### src/rtl/lstm_seq_driver.sv
// lstm_seq_driver: steps a combinational LSTM cell through a sequence of
// input samples. Each sample is held against the cell for a settle window.
// The cell's result is then captured as the next state and emitted as one h
// per step on a valid/ready stream.
module lstm_seq_driver #(
    parameter int DATA_WIDTH    = 16,
    parameter int FRACT_WIDTH   = 8,
    parameter int SEQ_LEN_W     = 8,
    parameter int SETTLE_CYCLES = 2
) (
    input  logic                         clk,
    input  logic                         rst,
    input  logic                         start,
    input  logic        [SEQ_LEN_W-1:0]  seq_len,
    input  logic signed [DATA_WIDTH-1:0] c_init,
    input  logic signed [DATA_WIDTH-1:0] h_init,
    input  logic                         x_valid,
    input  logic signed [DATA_WIDTH-1:0] x_data,
    output logic                         x_ready,
    output logic signed [DATA_WIDTH-1:0] cell_x,
    output logic signed [DATA_WIDTH-1:0] cell_c_in,
    output logic signed [DATA_WIDTH-1:0] cell_h_in,
    input  logic signed [DATA_WIDTH-1:0] cell_c_out,
    input  logic signed [DATA_WIDTH-1:0] cell_h_out,
    output logic                         h_valid,
    output logic signed [DATA_WIDTH-1:0] h_data,
    output logic                         h_last,
    input  logic                         h_ready,
    output logic                         busy,
    output logic                         done,
    output logic signed [DATA_WIDTH-1:0] c_final
);

    // The settle counter only has to reach SETTLE_CYCLES-1.
    localparam int CNT_W = (SETTLE_CYCLES > 1) ? $clog2(SETTLE_CYCLES) : 1;

    // Reject parameter sets that make the settle window or the Q format meaningless.
    if (SETTLE_CYCLES < 1 || FRACT_WIDTH >= DATA_WIDTH) begin : g_bad_params
        $error("lstm_seq_driver: illegal parameter values");
    end

    typedef enum logic [1:0] {IDLE, LOAD, SETTLE, EMIT} state_t;

    state_t               state, state_next;
    logic [SEQ_LEN_W-1:0] len_reg;
    logic [SEQ_LEN_W-1:0] step;
    logic [CNT_W-1:0]     cnt;
    logic                 done_next;
    logic                 seq_go;
    logic                 settle_end;
    logic                 last_step;

    assign seq_go     = (state == IDLE) && start && (seq_len != '0);
    assign settle_end = (state == SETTLE) && (cnt == CNT_W'(SETTLE_CYCLES - 1));
    // len_reg is never 0 inside a sequence, so step never passes len_reg-1 and cannot wrap.
    assign last_step  = (step == len_reg - SEQ_LEN_W'(1));

    // State register and the one-cycle completion pulse.
    always_ff @(posedge clk or posedge rst) begin
        if (rst) begin
            state <= IDLE;
            done  <= 1'b0;
        end else begin
            state <= state_next;
            done  <= done_next;
        end
    end

    // Next-state logic and the handshake/status outputs decoded from the state.
    always_comb begin
        state_next = state;
        x_ready    = 1'b0;
        h_valid    = 1'b0;
        h_last     = 1'b0;
        busy       = 1'b1;
        done_next  = 1'b0;
        case (state)
            IDLE: begin
                busy = 1'b0;
                if (start) begin
                    if (seq_len != '0) state_next = LOAD;
                    else               done_next  = 1'b1;
                end
            end
            LOAD: begin
                x_ready = 1'b1;
                if (x_valid) state_next = SETTLE;
            end
            SETTLE: begin
                if (settle_end) state_next = EMIT;
            end
            EMIT: begin
                h_valid = 1'b1;
                h_last  = last_step;
                if (h_ready) begin
                    if (last_step) begin
                        done_next  = 1'b1;
                        state_next = IDLE;
                    end else begin
                        state_next = LOAD;
                    end
                end
            end
            default: state_next = IDLE;
        endcase
    end

    // Sequence length, step index and settle counter.
    always_ff @(posedge clk or posedge rst) begin
        if (rst) begin
            len_reg <= '0;
            step    <= '0;
            cnt     <= '0;
        end else begin
            if (seq_go) begin
                len_reg <= seq_len;
                step    <= '0;
            end
            if (state == LOAD && x_valid) cnt <= '0;
            if (state == SETTLE)          cnt <= cnt + CNT_W'(1);
            if (state == EMIT && h_ready && !last_step) step <= step + SEQ_LEN_W'(1);
        end
    end

    // Cell drive registers, recurrent state capture and the emitted h / final c.
    always_ff @(posedge clk or posedge rst) begin
        if (rst) begin
            cell_x    <= '0;
            cell_c_in <= '0;
            cell_h_in <= '0;
            h_data    <= '0;
            c_final   <= '0;
        end else begin
            if (seq_go) begin
                cell_c_in <= c_init;
                cell_h_in <= h_init;
            end
            if (state == LOAD && x_valid) cell_x <= x_data;
            if (settle_end) begin
                cell_c_in <= cell_c_out;
                cell_h_in <= cell_h_out;
                h_data    <= cell_h_out;
                c_final   <= cell_c_out;
            end
        end
    end

endmodule
### config.mk
export PLATFORM = asap7
export DESIGN_NAME = lstm_seq_driver
export DESIGN_NICKNAME = d
export VERILOG_FILES = /design/src/rtl/lstm_seq_driver.sv
export SDC_FILE = /design/constraint.sdc
export NUM_CORES = 1
export LEC_CHECK = 0
export BUFFER_PORTS_ARGS = -buffer_cell BUFx3_ASAP7_75t_R
export CAP_MARGIN = 5
export CORE_MARGIN = 2
export CORE_UTILIZATION = 48
export CORNER = BC
export DETAILED_ROUTE_END_ITERATION = 8
export PLACE_DENSITY = 0.86
export RECOVER_POWER = 25
export SLEW_MARGIN = 5
export SYNTH_ARGS = -nofsm -noshare
export SYNTH_HDL_FRONTEND = slang
export SYNTH_SLANG_ARGS = --single-unit
### constraint.sdc
# times in ps, capacitances in fF
create_clock -name clk -period 200 [get_ports clk]
set_clock_uncertainty 5 [all_clocks]
set_input_delay 20 -clock clk [delete_from_list [all_inputs] [get_ports clk]]
set_output_delay 20 -clock clk [all_outputs]
set_load 0.5 [all_outputs]
# [Word level (Yosys, flattened, before mapping)]
# Index checks and enable logic that the tools add are counted.
[totals] reg_bits=100 output_inout_bits=85
[classes] addsub=3 n_eq_ne=9 n_mux=24 reduce_logical=13
[op_table] op="16-bit two-way mux" count=4
[op_table] op="8-bit two-way mux" count=2
[op_table] op="1-bit two-way mux" count=11
[op_table] op="2-bit two-way mux" count=5
[op_table] op="8-bit by 1-bit adder with 8-bit output, second input constant" count=1
[op_table] op="8-bit == test" count=1
[op_table] op="2-bit != test, second input constant" count=4
[op_table] op="2-bit case mux with 4 select lines" count=1
[op_table] op="8-bit nonzero test" count=1
[op_table] op="8-bit by 1-bit subtractor with 8-bit output, second input constant" count=1
[op_table] op="1-bit logical AND" count=6
[op_table] op="2-bit nonzero test" count=3
[op_table] op="5-bit AND reduction" count=1
[op_table] op="2-bit == test, second input constant" count=2
[op_table] op="2-bit by 1-bit == test with 1-bit output, second input constant" count=1
[op_table] op="2-bit zero test" count=1
[op_table] op="2-bit by 1-bit != test with 1-bit output, second input constant" count=1
[op_table] op="1-bit case mux with 2 select lines" count=1
[op_table] op="1-bit adder, second input constant" count=1
[op_table] op="1-bit zero test" count=1

# [Logic depth before layout (Yosys ltp)]
# Gate-level depths: netlist (run 1).
[depth] word_depth=5 mapped_depth=9 mapped_depth_nobuf=7

# [Worst setup path before layout (run 1)]
# Ideal clock, no wire load.
[synth_path] path_type="reg2reg" start="register len_reg[2]" end="register step[7]" setup_ps=15.7 arrival_ps=204.4 required_ps=179.3 path_slack_ps=-25.1 stages_incl_launch_ff=9 period_less_slack_ps=225.1 path_cell_list="DFFASRHQNx1 > AND5x2 > AND2x4 > OA21x2 > OA211x2 > AO21x1 > BUFx6f > NAND2x2 > OAI22x1"
[synth_between] elab_chain_len=5 elab_cells_between_ends=6 classes_between="add/sub: 1; eq/ne: 1; mux: 1; reduce/logical: 3"
[synth_lines] item="from (decl)" line_no="45" text="logic [SEQ_LEN_W-1:0] len_reg;"
[synth_lines] item="from (signal assigned)" line_no="116" text="len_reg <= seq_len;"
[synth_lines] item="8-bit by 1-bit subtractor with 8-bit output *" line_no="56" text="assign last_step = (step == len_reg - SEQ_LEN_W'(1));"
[synth_lines] item="8-bit == test *" line_no="56"
[synth_lines] item="1-bit zero test *" line_no="121" text="if (state == EMIT && h_ready && !last_step) step <= step + SEQ_LEN_W'(1);"
[synth_lines] item="1-bit logical AND *" line_no="121"
[synth_lines] item="8-bit two-way mux or 2-bit nonzero test (tied branches)"
[synth_lines] item="to (signal assigned)" line_no="121"
[synth_lines] item="to (decl)" line_no="46" text="logic [SEQ_LEN_W-1:0] step;"
# Every way passes the cells marked *; elsewhere a longest branch is shown, timed or not.
# A chain may end at the register's enable or synchronous reset.

# [Final worst setup path (run 1)]
[layout_path] start="register len_reg[3]" end="output h_last"
[layout_between] elab_chain_len=3
[layout_lines] item="8-bit by 1-bit subtractor with 8-bit output" line_no="56"
[layout_lines] item="8-bit == test" line_no="56"
[layout_lines] item="1-bit two-way mux" line_no="77" text="case (state)"
[layout_lines] item="to (decl)" line_no="27" text="output logic h_last,"
# Every way passes these cells.

==> impl_metrics.json, run 1 <==
{
  "grt_start_max_net_pins": 38,
  "layout.core_utilization": 0.805,
  "timing.critical_path.to_type": "output port",
  "tritoncts_clock_tree": "done",
  "slew_headroom": 0.601,
  "cts-buffers-inserted": 9,
  "viasPerCell": 6.19,
  "tightestPinTransition_ps": 128,
  "n_fill_cell": 625,
  "ctsHtreeMaxLevel": 3,
  "largest_delay_share_family_worst_path": "simple AND/OR/NAND/NOR gates",
  "first_global_vias": 7073,
  "chipWidth_um": 16.7,
  "synth_sequential_area_ratio": 0.489,
  "finish.net_count": 1203,
  "dp.cells": 961,
  "largest_vdd_supply_drop_mv": 10.5,
  "slew_viol_final": 0,
  "critical_path.max_fanout": 4,
  "critical_path.cell_chain": "AND5x2 > BUFx6f > XNOR2x2 > OA21x2 > OAI21x1 > AND5x1 > BUFx3",
  "rsz_0062_raised_after_global_routing": "true",
  "die_h_um": 16.7,
  "grt.total_usage": 0.103,
  "synth_area_um2": 77.5,
  "layout.cells.non_filler": 1207,
  "clock_power_share": 0.085,
  "post_dr_wirelength_cell_um": 2.09,
  "finalCritPeriodShare": 1.30,
  "area_growth_syn_to_layout_pct": 62.9,
  "postLayoutCellArea_um2": 126,
  "floorplan.rows": 46,
  "worst_path_largest_cell_delay_ps": 47,
  "finalWorstPathRequiredPeriod_ps": 259,
  "clkTransAtPathRegs_ps": 23,
  "netSwitchingFraction": 0.336,
  "drive_gt1_frac": 0.604,
  "post_dp_cell_area_um2": 104,
  "gr-usage-m4": 0.0486,
  "netSwitchingPower_mw": 1.74,
  "internal-power_mw": 3.44,
  "number_of_detailed_route_iterations_in_the_first_pass": 4,
  "count_of_boundary_i_o_pins": 178,
  "cts.sinks": 100,
  "postRouteAntennaNets": 0,
  "route.final.wire_length_um": 2520,
  "setup.worst_path.start_class": "register",
  "dp.final_hpwl_um": 1490,
  "p_leak_nw": 75.8,
  "grt.m3_usage": 0.224,
  "grt-ovfl-total": 0,
  "num_antenna_cells": 0,
  "io_buffers": 177,
  "grt_pass1_wl_um": 3680,
  "seqPwrFrac": 0.307,
  "clk_path_buf_depth": 2,
  "coreArea_um2": 157,
  "max-cap-violations": 0,
  "outcome": "complete, but fails checks",
  "setup_ws_ps": -59.1,
  "max_freq_mhz": 3860,
  "drt_drc_violations_left": 0,
  "total_power_mw": 5.17,
  "timing.critical_path.required_ps": 175,
  "setup.worst_path.class": "register to output port",
  "worstPathBufferInverterCount": 2,
  "clkLatencyLatePin_ps": 50,
  "design.die.area_um2": 279,
  "clock-root-buffer": "BUFx4",
  "synthCells": 563,
  "min-delay-path-class": "input pin to register",
  "synth-warning-count": 1,
  "hold_violations": 0,
  "drtIter0Drc": 165,
  "ys_seq_elements": 100,
  "dr_total_vias": 7468,
  "pre_cts_slack_ps": -33.8,
  "yosys.cell_types.count": 34,
  "floorplan.initialDensity": 0.494,
  "synth.avg_cell_area_um2": 0.138,
  "grtUsagem2": 0.186,
  "comb_power_share": 0.608,
  "gp_routability_congestion": 0.570,
  "p_per_area_nw_per_um2": 41000,
  "grt_busiest_layer": "M3",
  "timing.final.setup_violations": 43,
  "arrival_time_of_the_worst_setup_path_ps": 234,
  "violations_in_the_final_reports": "setup timing",
  "cp_slowest_cell": "DFFASRHQNx1"
}
-- final timing paths --
| kind | end | startpoint | cells past startpoint | slack [ps] |
|---|---|---|---|---|
| min | state[0] | start | 4 | 1 |
| max in group asynchronous | h_data[1] | rst | 5 | 121 |
| max reg2reg | step[7] | len_reg[3] | 8 | -30 |
| min in group asynchronous | c_final[2] | rst | 5 | 24 |
| min reg2reg | h_data[7] | h_data[7] | 2 | 44 |
| max | h_last | len_reg[3] | 7 | -59 |
-- layout make-up --
class                           count  area [um^2]  share of cell area
Inverter                          125         5.82              0.0461
Tap cell                           92         2.68              0.0212
Tie cell                          100         4.37              0.0346
Timing Repair Buffer              469         41.7               0.330
Multi-Input combinational cell    305         32.1               0.254
Sequential cell                   100         37.9               0.300
Clock inverter                      4        0.394             0.00312
Clock buffer                       12         1.34              0.0106
-- power by group through the flow --
stage	sequential, mW	clock (mW)	combinational [mW]
6_report	1.59	0.440	3.14
5_1_grt	1.61	0.461	3.27
4_1_cts	1.58	0.440	2.93
3_5_place_dp	1.60	0	2.63
3_3_place_gp	1.60	0	2.60
2_1_floorplan	1.59	0	1.73
-- cell families after synthesis --
group | after synthesis | synth area share
AOI/OAI and AO/OA | 171 | 0.231
DFF | 100 | 0.489
buffers and inverters | 159 | 0.111
other | 1 | 0.000564
xor gates and xnor gates | 11 | 0.0229
and+or+nand+nor | 121 | 0.145
-- metal layers --
metal | wire length [um] | share of wire | up-vias
M7 | 0 | 0 | -
M6 | 0 | 0 | 0
M5 | 133 | 0.053 | 0
M4 | 350 | 0.14 | 131
M3 | 1330 | 0.53 | 649
M2 | 714 | 0.28 | 3915
M1 | - | - | 2773
-- layout by cell type, fill, tap and decap left out, drive strengths merged --
cell       netlist  layout
BUF             34     481
INV            125     129
DFFASRHQN      100     100
TIEHI            1     100
OA21            91      91
NAND2           83      83
OA211           33      33
AO21            31      31
OAI21           10      10
XNOR2            8       8
AND2             6       7
OR2              6       6
OR3              5       6
AND3             5       5
NOR2             5       5
OR4              3       3
AND4             3       3
XOR2             3       3
AND5             3       3
AOI211           2       2
OAI22            2       2
OR5              1       1
NOR3             1       1
AO221            1       1
AO22             1       1
-- tightest hold or removal path, cell delays in order --
cell,delay [ps]
BUFx3,11
AND3x1,11
OA21x2,15
AO21x1,13
-- repair_timing --
item                                   4_1_cts  5_1_grt
hold buffers                               172       12
setup endpoints to repair                   41       73
pin swaps                                   20       23
setup buffers                               17       20
gates resized for setup                     32       59
endpoints found under the hold margin      108       15
cloned                                      10        3
-- synth_stat cells --
master         n  area share
DFFASRHQNx1  100        0.49
NAND2x1       82       0.093
XOR2x2         2      0.0041
NOR3x1         1      0.0021
OR5x1          1      0.0015
AO21x1        31       0.035
AND5x2         1      0.0038
BUFx6f         7       0.013
XOR2x1         1      0.0023
OAI22x1        2      0.0038
OR3x1          5      0.0056
AND2x4         2      0.0038
TIEHIx1        1     0.00056
BUFx3          5      0.0056
OAI21x1       10       0.015
AND3x1         5      0.0056
BUFx4f         1      0.0015
AND5x1         2      0.0030
OA211x2       33       0.050
AO22x1         1      0.0017
NOR2x1         4      0.0045
BUFx2         21       0.020
OA21x2        91        0.12
OR4x1          3      0.0039
INVx1        124       0.070
OR2x2          6      0.0068
INVx2          1     0.00075
AND2x2         4      0.0045
NOR2x2         1      0.0019
AOI211x1       2      0.0045
AND4x1         3      0.0039
XNOR2x2        8       0.017
NAND2x2        1      0.0019
AO221x1        1      0.0019
-- stage by stage --
step / setup TNS, ps / hold WS, ps
floorplan: -717 / 19.9
global placement: -505 / 28.9
finish: -532 / 1.34
global route: -760 / 0.201
CTS: -355 / 0.0176
detailed placement: -520 / 29.0
No activity file was read; power rests on OpenSTA's default activity.
==> run 2: changes to the inputs <==
- PLACE_DENSITY: 0.86 -> 0.83
- SKIP_CTS_REPAIR_TIMING: default -> 1
==> run 2 against run 1 <==
Effect of this change: the run still ends with setup timing unresolved; fmax is 4.2% lower; setup slack worse by 11 ps; hold slack improved by 0.54 ps; final area is 2.7% lower; total power fell by 2.8%; routed wire length shrank 6.3%; sequential share of layout area increased by 0.83 points; flip-flop and latch count is the same; via count is 0.72% lower; global-route usage decreased by 2.5 points; critical path depth is 1 higher; combinational power decreased by 4%; critical endpoint unchanged.
==> impl_metrics.json, run 2 (synthesis gave the netlist of run 1 again) <==
{
  "route.top_layer_used": "M5",
  "drt_drc_violations_left": 0,
  "layout.core_utilization": 0.783,
  "design.die.area_um2": 279,
  "io_buffers": 177,
  "critical_path.max_fanout": 3,
  "critPathLaunch": "len_reg[2]",
  "setup.worst_path.class": "register to output port",
  "final_common_cell": "BUFx3",
  "timing.critical_path.required_ps": 175,
  "rrSetupSlack_ps": -50,
  "timing.final.setup_violations": 24,
  "finalCritPeriodShare": 1.35,
  "finalHoldWorstSlack_ps": 1.88,
  "drive_gt1_frac": 0.581,
  "worst_r2r_path_depth": 10,
  "total_power_mw": 5.03,
  "count_of_boundary_i_o_pins": 178,
  "layout_common_cells": "BUFx3, BUFx2, INVx1, DFFASRHQNx1, TIEHIx1",
  "clock-root-buffer": "BUFx4",
  "largest_vdd_supply_drop_mv": 10.6,
  "min-delay-path-class": "input pin to register",
  "p_leak_nw": 68.9,
  "drtIter0Drc": 201,
  "timing.critical_path.to_type": "output port",
  "coreArea_um2": 157,
  "grt.total_usage": 0.0776,
  "hold_violations": 0,
  "holdPathStages": 4,
  "arrival_time_of_the_worst_setup_path_ps": 245,
  "chipWidth_um": 16.7,
  "grt_start_max_net_pins": 47,
  "post_dr_wirelength_cell_um": 1.97,
  "gp_routability_congestion": 0.546,
  "regToRegEndpoint": "step[2]",
  "route.final.wire_length_um": 2360,
  "dr_total_vias": 7414,
  "outcome": "complete, but fails checks",
  "rsz_0062_raised_after_global_routing": "true",
  "tightestPinTransition_ps": 150,
  "cts.sinks": 100,
  "area_growth_syn_to_layout_pct": 58.6,
  "dp.final_hpwl_um": 1470,
  "grt-ovfl-total": 0,
  "floorplan.rows": 46,
  "floorplan.initialDensity": 0.494,
  "clkTransAtPathRegs_ps": 23,
  "number_of_detailed_route_iterations_in_the_first_pass": 4,
  "wl_m3_um": 1220,
  "first_global_vias": 5562,
  "crit_end": "h_last",
  "num_antenna_cells": 0,
  "cts-buffers-inserted": 9,
  "postRouteAntennaNets": 0,
  "crit-reg2reg-launch": "len_reg[0]",
  "viasPerCell": 6.17,
  "ctsHtreeMaxLevel": 3,
  "die_h_um": 16.7,
  "clkLatencyLatePin_ps": 50,
  "detail_route.wirelength.m2_um": 696,
  "slew_viol_final": 0,
  "p_per_area_nw_per_um2": 40900,
  "max_freq_mhz": 3700,
  "finish.net_count": 1197,
  "setup.worst_path.start_class": "register",
  "max-cap-violations": 0,
  "grt_pass1_wl_um": 2820,
  "setup_ws_ps": -70.4,
  "slew_headroom": 0.530,
  "violations_in_the_final_reports": "setup timing",
  "dr_wl_m4_um": 322,
  "clk_path_buf_depth": 2,
  "tritoncts_clock_tree": "done",
  "finalWorstPathRequiredPeriod_ps": 270,
  "hold_start": "cell_c_out[2]"
}
[run 2: worst min path at each step]
stage | slack, ps | to
6_report | 2 | cell_c_in[2]
5_1_grt | 0.02 | done
4_1_cts | -30 | c_final[7]
3_5_place_dp | 24 | c_final[7]
3_3_place_gp | 23 | c_final[7]
2_1_floorplan | 20 | cell_c_in[0]
[run 2: cell type report]
cell class / count / area [um^2]
tap: 92 / 2.68
fill: 673 / 34.0
inverter: 125 / 5.63
sequential: 100 / 37.9
clock buffer: 11 / 1.06
timing repair buffer: 465 / 39.6
multi-input combinational: 303 / 31.2
clock inverter: 5 / 0.437
tie: 100 / 4.37
[run 2: per-stage QoR]
step           setup TNS [ps]  setup WS [ps]  cell area [um^2]  cells
6_report                 -524          -70.4               123   1201
5_1_grt                  -679          -78.6               123   1201
4_1_cts                  -378          -80.4               105    978
3_5_place_dp             -547          -31.0               103    962
3_3_place_gp             -543          -29.0               103    962
2_1_floorplan            -717          -23.1              81.9    662
[run 2: power breakdown]
part	switching (mW)	total (mW)	internal, mW
Sequential	0.262	1.59	1.33
Clock	0.265	0.403	0.138
Combinational	1.16	3.03	1.87
Total	1.69	5.03	3.34
[run 2: metal layers]
layer  global-route usage  vias up
M4                 0.0497      122
M3                  0.147      643
M1                      -     2758
M2                  0.154     3891
M5                 0.0330        0
M6                      0        0
M7                      0        -
[run 2: critical path: stages (launching register included)]
cell and delay, ps:
DFFASRHQNx1 46, BUFx3 16, AND5x2 28, BUFx6f 14, XNOR2x2 23, OA21x2 17
OAI21x1 9, AND5x1 27, BUFx3 14
